--- src/rtl/dca_matrix_lsu_rdata_gather_if.sv ---
// Bundle of descriptor, AXI R-channel and assembled-row handshakes for the rdata gather block.
`default_nettype none

interface dca_matrix_lsu_rdata_gather_if #(
  parameter int BW_AXI_DATA      = 32,
  parameter int MAX_NUM_AXI_DATA = 4,
  parameter int BW_AXI_ALEN      = 8
);
  localparam int BW_ROW    = BW_AXI_DATA * MAX_NUM_AXI_DATA;
  localparam int BW_ROW_BE = BW_ROW / 8;

  logic                   txn_valid;
  logic                   txn_ready;
  logic [BW_AXI_ALEN-1:0] txn_alen;
  logic                   txn_tag;

  logic                   rvalid;
  logic                   rready;
  logic [BW_AXI_DATA-1:0] rdata;
  logic [1:0]             rresp;
  logic                   rlast;

  logic                   row_valid;
  logic                   row_ready;
  logic [BW_ROW-1:0]      row_data;
  logic [BW_ROW_BE-1:0]   row_byte_enable;
  logic                   row_tag;
  logic                   row_error;

  // master: the LSU/AXI/row-buffer environment; slave: the gather block itself
  modport master (
    output txn_valid, txn_alen, txn_tag,
    output rvalid, rdata, rresp, rlast,
    output row_ready,
    input  txn_ready, rready,
    input  row_valid, row_data, row_byte_enable, row_tag, row_error
  );

  modport slave (
    input  txn_valid, txn_alen, txn_tag,
    input  rvalid, rdata, rresp, rlast,
    input  row_ready,
    output txn_ready, rready,
    output row_valid, row_data, row_byte_enable, row_tag, row_error
  );
endinterface

`default_nettype wire

--- src/rtl/dca_matrix_lsu_rdata_gather.sv ---
// Collects the R beats of one AXI read burst into a row-wide register and
// presents the row with per-byte enables, a carried tag and an error flag.
`default_nettype none

module dca_matrix_lsu_rdata_gather #(
  parameter int BW_AXI_DATA      = 32,
  parameter int MAX_NUM_AXI_DATA = 4,
  parameter int BW_AXI_ALEN      = 8
) (
  input  wire logic                         clk,
  input  wire logic                         rstnn,
  input  wire logic                         clear,
  dca_matrix_lsu_rdata_gather_if.slave      bus
);
  localparam int BW_ROW    = BW_AXI_DATA * MAX_NUM_AXI_DATA;
  localparam int BW_ROW_BE = BW_ROW / 8;
  localparam int BEAT_BE   = BW_AXI_DATA / 8;

  typedef enum logic [1:0] {
    ST_IDLE    = 2'd0,
    ST_COLLECT = 2'd1,
    ST_HOLD    = 2'd2
  } state_t;

  state_t                 state_q,     state_d;
  logic [BW_AXI_ALEN-1:0] idx_q,       idx_d;
  logic [BW_AXI_ALEN-1:0] alen_q,      alen_d;
  logic                   tag_q,       tag_d;
  logic                   err_q,       err_d;
  logic [BW_ROW-1:0]      data_q,      data_d;
  logic [BW_ROW_BE-1:0]   be_q,        be_d;
  logic                   txn_ready_q, txn_ready_d;
  logic                   rready_q,    rready_d;
  logic                   row_valid_q, row_valid_d;

  logic r_fire;
  logic last_by_count;

  assign r_fire        = bus.rvalid && rready_q;
  assign last_by_count = (idx_q == alen_q);

  always_comb begin
    state_d     = state_q;
    idx_d       = idx_q;
    alen_d      = alen_q;
    tag_d       = tag_q;
    err_d       = err_q;
    data_d      = data_q;
    be_d        = be_q;
    txn_ready_d = txn_ready_q;
    rready_d    = rready_q;
    row_valid_d = row_valid_q;

    unique case (state_q)
      ST_IDLE: begin
        if (bus.txn_valid) begin
          alen_d      = bus.txn_alen;
          tag_d       = bus.txn_tag;
          data_d      = '0;
          be_d        = '0;
          err_d       = 1'b0;
          idx_d       = '0;
          state_d     = ST_COLLECT;
          txn_ready_d = 1'b0;
          rready_d    = 1'b1;
        end
      end

      ST_COLLECT: begin
        if (r_fire) begin
          // Beats past the last slot are counted but never land in the row.
          for (int k = 0; k < MAX_NUM_AXI_DATA; k++) begin
            if (idx_q == BW_AXI_ALEN'(k)) begin
              data_d[k*BW_AXI_DATA +: BW_AXI_DATA] = bus.rdata;
              be_d[k*BEAT_BE +: BEAT_BE]           = '1;
            end
          end
          if (bus.rresp[1] || (bus.rlast != last_by_count)) begin
            err_d = 1'b1;
          end
          idx_d = idx_q + BW_AXI_ALEN'(1);
          // The beat count alone closes the burst; rlast only feeds the error flag.
          if (last_by_count) begin
            state_d     = ST_HOLD;
            rready_d    = 1'b0;
            row_valid_d = 1'b1;
          end
        end
      end

      ST_HOLD: begin
        if (bus.row_ready) begin
          state_d     = ST_IDLE;
          row_valid_d = 1'b0;
          txn_ready_d = 1'b1;
        end
      end

      default: begin
        state_d     = ST_IDLE;
        txn_ready_d = 1'b1;
        rready_d    = 1'b0;
        row_valid_d = 1'b0;
      end
    endcase
  end

  always_ff @(posedge clk) begin
    if (!rstnn || clear) begin
      state_q     <= ST_IDLE;
      idx_q       <= '0;
      alen_q      <= '0;
      tag_q       <= 1'b0;
      err_q       <= 1'b0;
      data_q      <= '0;
      be_q        <= '0;
      txn_ready_q <= 1'b1;
      rready_q    <= 1'b0;
      row_valid_q <= 1'b0;
    end else begin
      state_q     <= state_d;
      idx_q       <= idx_d;
      alen_q      <= alen_d;
      tag_q       <= tag_d;
      err_q       <= err_d;
      data_q      <= data_d;
      be_q        <= be_d;
      txn_ready_q <= txn_ready_d;
      rready_q    <= rready_d;
      row_valid_q <= row_valid_d;
    end
  end

  assign bus.txn_ready       = txn_ready_q;
  assign bus.rready          = rready_q;
  assign bus.row_valid       = row_valid_q;
  assign bus.row_data        = data_q;
  assign bus.row_byte_enable = be_q;
  assign bus.row_tag         = tag_q;
  assign bus.row_error       = err_q;

  // Only the SLVERR/DECERR bit of rresp matters here.
  logic unused_rresp;
  assign unused_rresp = bus.rresp[0];

endmodule

`default_nettype wire

--- src/flat_wrapper.sv ---
// flat-port wrapper written by rule: the top's interface ports become plain ports
module dca_matrix_lsu_rdata_gather_flat 
#(
  parameter int BW_AXI_DATA      = 32,
  parameter int MAX_NUM_AXI_DATA = 4,
  parameter int BW_AXI_ALEN      = 8
)
  (clk, rstnn, clear, bus_txn_valid, bus_txn_alen, bus_txn_tag, bus_rvalid, bus_rdata, bus_rresp, bus_rlast, bus_row_ready, bus_txn_ready, bus_rready, bus_row_valid, bus_row_data, bus_row_byte_enable, bus_row_tag, bus_row_error);
  dca_matrix_lsu_rdata_gather_if #(.BW_AXI_DATA(BW_AXI_DATA), .MAX_NUM_AXI_DATA(MAX_NUM_AXI_DATA), .BW_AXI_ALEN(BW_AXI_ALEN)) bus_i ();
  input  wire logic clk;
  input  wire logic rstnn;
  input  wire logic clear;
  input wire logic [$bits(bus_i.txn_valid)-1:0] bus_txn_valid;
  input wire logic [$bits(bus_i.txn_alen)-1:0] bus_txn_alen;
  input wire logic [$bits(bus_i.txn_tag)-1:0] bus_txn_tag;
  input wire logic [$bits(bus_i.rvalid)-1:0] bus_rvalid;
  input wire logic [$bits(bus_i.rdata)-1:0] bus_rdata;
  input wire logic [$bits(bus_i.rresp)-1:0] bus_rresp;
  input wire logic [$bits(bus_i.rlast)-1:0] bus_rlast;
  input wire logic [$bits(bus_i.row_ready)-1:0] bus_row_ready;
  output wire logic [$bits(bus_i.txn_ready)-1:0] bus_txn_ready;
  output wire logic [$bits(bus_i.rready)-1:0] bus_rready;
  output wire logic [$bits(bus_i.row_valid)-1:0] bus_row_valid;
  output wire logic [$bits(bus_i.row_data)-1:0] bus_row_data;
  output wire logic [$bits(bus_i.row_byte_enable)-1:0] bus_row_byte_enable;
  output wire logic [$bits(bus_i.row_tag)-1:0] bus_row_tag;
  output wire logic [$bits(bus_i.row_error)-1:0] bus_row_error;
  assign bus_i.txn_valid = bus_txn_valid;
  assign bus_i.txn_alen = bus_txn_alen;
  assign bus_i.txn_tag = bus_txn_tag;
  assign bus_i.rvalid = bus_rvalid;
  assign bus_i.rdata = bus_rdata;
  assign bus_i.rresp = bus_rresp;
  assign bus_i.rlast = bus_rlast;
  assign bus_i.row_ready = bus_row_ready;
  assign bus_txn_ready = bus_i.txn_ready;
  assign bus_rready = bus_i.rready;
  assign bus_row_valid = bus_i.row_valid;
  assign bus_row_data = bus_i.row_data;
  assign bus_row_byte_enable = bus_i.row_byte_enable;
  assign bus_row_tag = bus_i.row_tag;
  assign bus_row_error = bus_i.row_error;
  dca_matrix_lsu_rdata_gather #(.BW_AXI_DATA(BW_AXI_DATA), .MAX_NUM_AXI_DATA(MAX_NUM_AXI_DATA), .BW_AXI_ALEN(BW_AXI_ALEN)) u_core (.clk(clk), .rstnn(rstnn), .clear(clear), .bus(bus_i));
endmodule
--- config.mk ---
export PLATFORM = ihp-sg13g2
export DESIGN_NAME = dca_matrix_lsu_rdata_gather_flat
export DESIGN_NICKNAME = d
export VERILOG_FILES = /design/src/rtl/dca_matrix_lsu_rdata_gather_if.sv /design/src/rtl/dca_matrix_lsu_rdata_gather.sv /design/src/flat_wrapper.sv
export SDC_FILE = /design/constraint.sdc
export NUM_CORES = 1
export LEC_CHECK = 0
export BUFFER_PORTS_ARGS = -buffer_cell sg13g2_buf_2
export CORE_MARGIN = 20
export CORE_UTILIZATION = 30
export CTS_CLUSTER_DIAMETER = 60
export DETAILED_ROUTE_END_ITERATION = 10
export SLEW_MARGIN = 20
export SYNTH_ARGS = -nofsm -noshare
export SYNTH_HDL_FRONTEND = slang
export SYNTH_SLANG_ARGS = --single-unit
--- constraint.sdc ---
create_clock -name clk -period 2.5 [get_ports clk]
set_input_delay 0.25 -clock clk [delete_from_list [all_inputs] [get_ports clk]]
set_output_delay 0.25 -clock clk [all_outputs]
set_load 0.03 [all_outputs]
==> results of run 1 <==
==> routing by layer <==
layer,wire (um),share of wire (%)
Metal3,13890,44
Metal4,571,1.8
Metal5,0,0
Metal2,17090,54
==> cells in the mapped netlist <==
| cell | number | share of area, % |
|---|---|---|
| nor4_2 | 1 | 0.17 |
| nand2_1 | 56 | 3.2 |
| and3_1 | 1 | 0.10 |
| nor2_1 | 19 | 1.1 |
| nor4_1 | 2 | 0.17 |
| a21o_1 | 5 | 0.50 |
| nor2b_1 | 3 | 0.21 |
| or2_1 | 1 | 0.071 |
| nor3_1 | 1 | 0.071 |
| buf_1 | 40 | 2.3 |
| buf_8 | 14 | 2.6 |
| xor2_1 | 4 | 0.46 |
| buf_4 | 12 | 1.4 |
| nand2b_1 | 5 | 0.36 |
| inv_1 | 3 | 0.13 |
| xnor2_1 | 10 | 1.1 |
| tiehi | 1 | 0.057 |
| buf_16 | 1 | 0.36 |
| nand4_1 | 7 | 0.60 |
| nand3_1 | 170 | 12 |
| o21ai_1 | 103 | 7.3 |
| buf_2 | 13 | 0.93 |
| and2_1 | 3 | 0.21 |
| and4_1 | 1 | 0.11 |
| a21oi_2 | 31 | 3.5 |
| dfrbpq_1 | 155 | 60 |
| a21oi_1 | 19 | 1.4 |
==> sequential cells by signal, indices dropped and copies added, names as in the netlist <==
register	flops
u_core.bus.row_valid	1
u_core.bus.row_tag	1
u_core.state_q	2
u_core.bus.row_byte_enable	4
u_core.bus.row_data	128
u_core.bus.txn_ready	1
u_core.bus.row_error	1
u_core.bus.rready	1
u_core.alen_q	8
u_core.idx_q	8
==> worst max-delay path: stages, from the launching register on <==
cell and delay [ps]:
dfrbpq_1 220, buf_1 170, nor2b_1 470, buf_2 240, buf_1 180, nand3_1 190, o21ai_1 130
==> cell families after synthesis <==
| kind of cell | after synthesis |
|---|---|
| AND/OR/NAND/NOR | 270 |
| AO/OA/AOI/OAI | 158 |
| flip-flops | 155 |
| buffers and inverters | 83 |
| XOR/XNOR | 14 |
| other | 1 |
==> metrics by stage <==
| step | total power, mW | area, um^2 |
|---|---|---|
| after floorplan | 3.613 | 13870 |
| after global placement | 3.701 | 15410 |
| after detailed placement | 3.704 | 15410 |
| after CTS | 6.511 | 16940 |
| after global routing | 6.663 | 16940 |
| final | 6.463 | 16940 |
==> area by class of cell <==
cell class | instances | area (um^2) | share of cell area, %
Tie cell | 155 | 1125 | 6.640
Clock buffer | 49 | 1504 | 8.879
Multi-Input combinational cell | 442 | 4175 | 24.64
Timing Repair Buffer | 293 | 2500 | 14.76
Clock inverter | 5 | 27.22 | 0.1607
Inverter | 3 | 16.33 | 0.09639
Sequential cell | 155 | 7593 | 44.82
==> how the worst max path moves through the flow <==
stage,from,end,cells after the start
finish,u_core.state_q[0],u_core.bus.row_data[107],6
global route,u_core.state_q[0],u_core.bus.row_data[107],6
CTS,u_core.state_q[0],u_core.bus.row_data[55],6
detailed placement,u_core.state_q[0],u_core.bus.row_data[55],6
global placement,bus_txn_valid,u_core.bus.row_data[110],8
floorplan,u_core.idx_q[2],u_core.bus.row_data[73],7
==> power groups by stage <==
stage | clock network, mW | logic, mW | registers (mW)
floorplan | 0 | 0.175 | 3.44
detailed placement | 0 | 0.280 | 3.42
global placement | 0 | 0.278 | 3.42
global route | 2.95 | 0.315 | 3.39
CTS | 2.84 | 0.281 | 3.39
finish | 2.79 | 0.279 | 3.39
==> flow_summary.json, run 1 <==
{
  "status": "finished with violations",
  "violations": "fanout limit",
  "clockPowerShare_pct": 43.2,
  "p_sw_mw": 1.098,
  "synthCells": 681,
  "wl_um": 31550,
  "pre_cts_ws_ps": 698.2,
  "hold_path_startpoint": "bus_txn_alen[2]",
  "drv_fanout": 1,
  "clk_latency_ps": 370,
  "max_clock_freq_mhz": 571.4,
  "syn_area_um2": 12750,
  "cellInternalPower_mw": 5.364,
  "combPwrFrac_pct": 4.3,
  "area_growth_pct": 32.87,
  "cts_resized": 0,
  "synth-seq-cells": 155,
  "drt-initial-drc-count": 204,
  "final_cell_mix": "buf_2, nand3_1, dfrbpq_1, tiehi, o21ai_1",
  "slew_headroom_pct": 79.31,
  "synth_comb_area_leader": "simple AND/OR/NAND/NOR gates",
  "synth-simple-area-share_pct": 18.44,
  "dp_hpwl_um": 25030,
  "drv_cap": 0,
  "synth_compound_area_share_pct": 12.71,
  "start_util_pct": 30.91,
  "fin_cells": 1102,
  "top_usage_layer": "Metal2",
  "firstDrtPassIters": 7,
  "hp-class": "input port to flip-flop",
  "use_metal3_pct": 10.91,
  "crit_required_ps": 2730,
  "r2r_slack_ps": 750,
  "path_clk_slew_ps": 30,
  "pwr_density_cell_nw_per_um2": 381.5,
  "grtUsagemetal2_pct": 17.02,
  "ys_types": 27,
  "setup_slack_ps": 750.1,
  "worstSetupPathType": "flip-flop to flip-flop",
  "tritoncts": "built",
  "fin_util_pct": 41.07,
  "die_width_um": 246.2,
  "tap-cell-count": 0,
  "use_metal4_pct": 0.08576,
  "max-vdd-ir-drop_v": 0.005801,
  "grt_first_pass_wirelength_um": 47010,
  "die_area_um2": 60590,
  "numPortBuffers": 197,
  "die_h_um": 246.2,
  "cp.arrival_ps": 1980,
  "hold_viol": 0,
  "grt_antenna_before_repair": 0,
  "clock-sinks": 155,
  "wl_per_cell_um": 28.63,
  "yosysSeqAreaShare_pct": 59.56,
  "drv_slew": 0,
  "muxShareOfSynthArea_pct": 0,
  "cts_inserted_buffers": 49,
  "cts-root-buf": "buf_8",
  "vias": 5955,
  "vias_per_cell": 5.404,
  "hold_buffers": 0,
  "grt_pass1_vias": 6334,
  "end_kind": "flip-flop",
  "place.gp.congestion": 0.5402,
  "ant_nets": 0,
  "worstMarginPinSlew_ps": 518.7,
  "place_inst": 1048,
  "finalSetupViolations": 0,
  "io-pin-count": 199,
  "core_um2": 41250,
  "hold_depth": 3,
  "whs_ps": 53.47,
  "clockBufferDepth": 3,
  "p_seq_share_pct": 52.5,
  "synth_xor_area_share_pct": 1.594,
  "setup_tns_ps": 0,
  "fin_skew_ps": 8.410,
  "rows": 53,
  "num_antenna_cells": 0,
  "crit_path_start_kind": "flip-flop",
  "yosys_warnings": 1,
  "period_minus_slack_ps": 1750,
  "fillers": 2578,
  "cts_setup_buffers": 0,
  "timing.rr.end": "u_core.bus.row_data[107]",
  "p_leak_nw": 1608,
  "synth.avg_cell_area_um2": 18.72,
  "rsz0062_at_grt": "false",
  "reg2regPathDepth": 6,
  "grtUsageTotal_pct": 6.840,
  "r2r_start": "u_core.state_q[0]",
  "h-tree-depth": 5,
  "netSwitchingFraction_pct": 16.98,
  "drive_gt1_share_pct": 26.04,
  "finish.net_count": 1149,
  "grt_max_degree": 17,
  "cp_max_fo": 7,
  "period_share_pct": 70.00,
  "final_common_cell": "buf_2",
  "drc": 0,
  "hold_end": "u_core.alen_q[2]",
  "grt-ovfl-total": 0
}
(Power assumes the default switching activity.)
==> inputs of run 2 (changes only) <==
clock period = 1.77 ns   (was 2.5 ns; I/O delays follow)
==> run 2 against run 1 <==
Effect of this change:
- sequential share of layout area down 2.0 points
- largest power group unchanged
- worst setup slack worse by 510 ps
- core utilization rose by 1.9 points
- critical path depth is 1 higher
- cell area grew 4.6%
- the run still ends with fanout limit unresolved
- global-route usage rose by 0.23 points
- combinational power is 69% higher
- register-to-register slack worse by 510 ps
- die area unchanged
- hold slack worse by 14 ps
==> flow_summary.json, run 2 (same netlist as run 1, synthesis figures left out) <==
{
  "grt_max_degree": 17,
  "cts_resized": 0,
  "tritoncts": "built",
  "cpPeakStageDelay_ps": 280,
  "cts-root-buf": "buf_8",
  "dp_hpwl_um": 25400,
  "p_total_mw": 9.212,
  "largest_reg_flops": 128,
  "place.gp.congestion": 0.5426,
  "fin_cells": 1146,
  "p_leak_nw": 1574,
  "die_area_um2": 60590,
  "drv_slew": 0,
  "die_h_um": 246.2,
  "clockBufferDepth": 3,
  "clock-sinks": 155,
  "slew_headroom_pct": 85.53,
  "ant_nets": 0,
  "grt_pass1_vias": 6475,
  "path_clk_slew_ps": 30,
  "path_buf_inv": 2,
  "hold_viol": 0,
  "worstSetupPathType": "flip-flop to flip-flop",
  "cts_inserted_buffers": 49,
  "crit_slowest_cell": "nor4_2",
  "worstMarginPinSlew_ps": 362.9,
  "finish.net_count": 1193,
  "final_common_cell": "buf_2",
  "rsz0062_at_grt": "false",
  "wl_per_cell_um": 28.42,
  "cts_setup_buffers": 0,
  "core_um2": 41250,
  "max-vdd-ir-drop_v": 0.02634,
  "grtUsageTotal_pct": 7.068,
  "hold_buffers": 41,
  "num_antenna_cells": 0,
  "place_inst": 1051,
  "fin_util_pct": 42.94,
  "crit_required_ps": 2020,
  "violations": "fanout limit",
  "drv_fanout": 1,
  "vias": 6152,
  "vias_per_cell": 5.368,
  "crit_chain": "nor4_2 > nand4_1 > a21oi_2 > buf_2 > buf_2 > nand3_1 > a21oi_2",
  "tap-cell-count": 0,
  "r2r_slack_ps": 240,
  "clk_latency_ps": 370,
  "area_growth_pct": 38.95,
  "max_clock_freq_mhz": 652.2,
  "drt-initial-drc-count": 239,
  "end_kind": "flip-flop",
  "setup_tns_ps": 0,
  "rows": 53,
  "final_cell_mix": "buf_2, nand3_1, dfrbpq_1, tiehi, o21ai_1",
  "cp_max_fo": 8,
  "cpLargestDelayFamily": "simple AND/OR/NAND/NOR gates",
  "io-pin-count": 199,
  "drive_gt1_share_pct": 26.35,
  "fin_skew_ps": 6.952,
  "drc": 0,
  "die_width_um": 246.2,
  "period_minus_slack_ps": 1533,
  "grt_first_pass_wirelength_um": 48590,
  "crit_path_start_kind": "flip-flop",
  "firstDrtPassIters": 4,
  "start_util_pct": 30.91,
  "grt-ovfl-total": 0,
  "drv_cap": 0,
  "numPortBuffers": 197,
  "status": "finished with violations",
  "period_share_pct": 86.63,
  "finalSetupViolations": 0,
  "pwr_density_cell_nw_per_um2": 520.0,
  "cp.arrival_ps": 1780,
  "grt_antenna_before_repair": 0,
  "h-tree-depth": 5,
  "wl_um": 32570,
  "hp-class": "input port to flip-flop"
}
run 2: cell count changes in the layout (fill, tap and decap cells not counted):
cell,delta
dlygate4sd3_1,+41
buf_1,-12
buf_2,+8
buf_4,+5
buf_8,+2
run 2: layout make-up:
type	count	area, um^2
inverters	3	16.33
clock buffers	49	1504
multi-input cells	442	4175
flip-flops and latches	155	7593
repair buffers	337	3275
clock inverters	5	27.22
tie cells	155	1125
fillers	2541	23540
run 2: stage by stage:
stage          setup slack [ps]  hold WS, ps  area (um^2)
4_1_cts                   224.8        9.993        17720
5_1_grt                   116.1        28.47        17720
3_5_place_dp              226.4        279.8        15510
2_1_floorplan             511.7        281.5        13870
6_report                  236.7        39.96        17720
3_3_place_gp              279.5        275.6        15510
run 2: metal layers:
| metal | vias to the layer above | routed length, um | share of wire (%) | global-route usage [%] |
|---|---|---|---|---|
| Metal1 | 3268 | - | - | - |
| Metal2 | 2826 | 18090 | 56 | 18.05 |
| Metal3 | 58 | 14080 | 43 | 10.96 |
| Metal4 | 0 | 397 | 1.2 | 0.03573 |
| Metal5 | - | 0 | 0 | 0 |
run 2: worst paths after layout:
check,startpoint,to,cells after the start
worst max-delay path,u_core.idx_q[2],u_core.bus.row_data[74],7
worst min-delay path,bus_row_ready,u_core.bus.txn_ready,3
worst max register to register,u_core.idx_q[2],u_core.bus.row_data[74],7
worst min register to register,u_core.bus.row_data[120],u_core.bus.row_data[120],2
run 2: tightest hold or removal path, stage by stage:
cell and delay, ps:
buf_2 60, nor3_1 30, o21ai_1 70
run 2: power by group:
group / switching, mW / internal, mW / total (mW)
registers: 0.0126 / 4.78 / 4.80
clock network: 1.26 / 2.69 / 3.95
logic: 0.303 / 0.169 / 0.472
==> inputs of run 3 (changes only) <==
PLACE_DENSITY = 0.47   (was not set)
==> run 3 against run 2 <==
Effect of this change:
- the run still ends with fanout limit unresolved
- global-route usage is 0.11 points lower
- via count is 3.3% lower
- routed wire length is 1.5% lower
- critical endpoint is now u_core.bus.row_data[70]
- final cell count is 0.17% higher
- largest power group unchanged
==> flow_summary.json, run 3 (same netlist as run 1, synthesis figures left out) <==
{
  "crit_top_cell": "a21oi_2",
  "final_cell_mix": "buf_2, nand3_1, dfrbpq_1, tiehi, o21ai_1",
  "crit_path_start_kind": "flip-flop",
  "period_share_pct": 88.24,
  "place.gp.congestion": 0.5338,
  "slew_headroom_pct": 87.24,
  "drv_slew": 0,
  "startpoint": "u_core.idx_q[2]",
  "cpPeakStageDelay_ps": 290,
  "numPortBuffers": 197,
  "cp_max_fo": 8,
  "die_area_um2": 60590,
  "clockBufferDepth": 3,
  "p_leak_nw": 1568,
  "vias": 5948,
  "r2r_start": "u_core.idx_q[2]",
  "hold_path_startpoint": "bus_rdata[19]",
  "p_sw_mw": 1.543,
  "fin_skew_ps": 11.44,
  "hp-class": "input port to flip-flop",
  "vias_per_cell": 5.181,
  "worstSetupPathType": "flip-flop to flip-flop",
  "core_um2": 41250,
  "grt_first_pass_wirelength_um": 47410,
  "end_kind": "flip-flop",
  "drv_cap": 0,
  "cts-root-buf": "buf_8",
  "cp.arrival_ps": 1810,
  "die_h_um": 246.2,
  "dp_hpwl_um": 25180,
  "pre_cts_ws_ps": 205.4,
  "cpLargestDelayFamily": "simple AND/OR/NAND/NOR gates",
  "hold_viol": 0,
  "crit_slowest_cell": "nor4_2",
  "violations": "fanout limit",
  "setup_tns_ps": 0,
  "place_inst": 1054,
  "netSwitchingFraction_pct": 16.78,
  "drt-initial-drc-count": 199,
  "die_width_um": 246.2,
  "clk_latency_ps": 380,
  "status": "finished with violations",
  "cts_inserted_buffers": 49,
  "final_common_cell": "buf_2",
  "grt_antenna_before_repair": 0,
  "path_clk_slew_ps": 30,
  "whs_ps": 17.50,
  "tritoncts": "built",
  "pwr_density_cell_nw_per_um2": 516.9,
  "finalSetupViolations": 0,
  "area_growth_pct": 39.55,
  "num_antenna_cells": 0,
  "setup_slack_ps": 208.2,
  "crit_required_ps": 2020,
  "p_seq_share_pct": 52.1,
  "combPwrFrac_pct": 5.2,
  "grt-ovfl-total": 0,
  "io-pin-count": 199,
  "drv_fanout": 1,
  "firstDrtPassIters": 4,
  "period_minus_slack_ps": 1562,
  "path_buf_inv": 2,
  "tap-cell-count": 0,
  "grt_max_degree": 17,
  "grtUsageTotal_pct": 6.960,
  "worstMarginPinSlew_ps": 319.9,
  "start_util_pct": 30.91,
  "ant_nets": 0,
  "rows": 53,
  "wl_um": 32070,
  "clock-sinks": 155,
  "finish.net_count": 1195,
  "wl_per_cell_um": 27.94,
  "drc": 0,
  "max-vdd-ir-drop_v": 0.01061,
  "rsz0062_at_grt": "false",
  "fin_cells": 1148,
  "drive_gt1_share_pct": 26.22,
  "clockPowerShare_pct": 42.6,
  "grt_pass1_vias": 6397,
  "h-tree-depth": 5,
  "crit_chain": "nor4_2 > nand4_1 > a21oi_2 > buf_4 > buf_2 > nand3_1 > a21oi_2",
  "max_clock_freq_mhz": 640.3,
  "fillers": 2552,
  "largest_reg_flops": 128,
  "cellInternalPower_mw": 7.652
}
-- run 3: cell count changes in the layout (fill, tap and decap cells not counted), sizes merged --
cell / previous run / this run
buf: 345 / 348
dlygate4sd3: 41 / 40
-- run 3: tightest hold or removal path, stage by stage --
cell and delay, ps:
buf_2 80, nand3_1 40, a21oi_1 50
-- run 3: repair_timing --
action	in CTS	in global routing
hold buffers	39	1
setup endpoints to repair	0	0
endpoints found under the hold margin	39	1
gates resized for setup	0	0
setup buffers	0	0
-- run 3: stage by stage --
step	util (%)	area (um^2)	power (mW)
after floorplan	-	13870	5.103
after global placement	37.83	15610	5.268
after detailed placement	37.83	15610	5.266
after CTS	43.09	17780	9.285
after global routing	43.13	17790	9.497
final	43.13	17790	9.197
-- run 3: layout make-up --
cell class | instances | area (um^2) | share of cell area, %
Tie cell | 155 | 1125 | 6.323
Clock buffer | 49 | 1504 | 8.454
Timing Repair Buffer | 339 | 3351 | 18.84
Sequential cell | 155 | 7593 | 42.68
Multi-Input combinational cell | 442 | 4175 | 23.47
Inverter | 3 | 16.33 | 0.09178
Clock inverter | 5 | 27.22 | 0.1530
-- run 3: power by group through the flow --
| stage | logic, mW | registers, mW | clock network [mW] |
|---|---|---|---|
| after global placement | 0.431 | 4.84 | 0 |
| after floorplan | 0.247 | 4.86 | 0 |
| final | 0.479 | 4.80 | 3.92 |
| after detailed placement | 0.430 | 4.84 | 0 |
| after global routing | 0.537 | 4.80 | 4.17 |
| after CTS | 0.485 | 4.79 | 4.01 |
-- run 3: final timing paths --
check	endpoint	slack, ps	cells past startpoint
setup / recovery	u_core.bus.row_data[70]	210	7
hold / removal	u_core.bus.row_data[83]	20	3
setup reg to reg	u_core.bus.row_data[70]	210	7
hold reg to reg	u_core.bus.row_data[113]	280	2
-- run 3: routing by layer --
metal | routed length [um] | global-route usage (%) | vias to the layer above
Metal4 | 145 | 0 | 0
Metal5 | 0 | 0 | -
Metal3 | 14090 | 11.10 | 29
Metal1 | - | - | 3279
Metal2 | 17840 | 17.41 | 2640
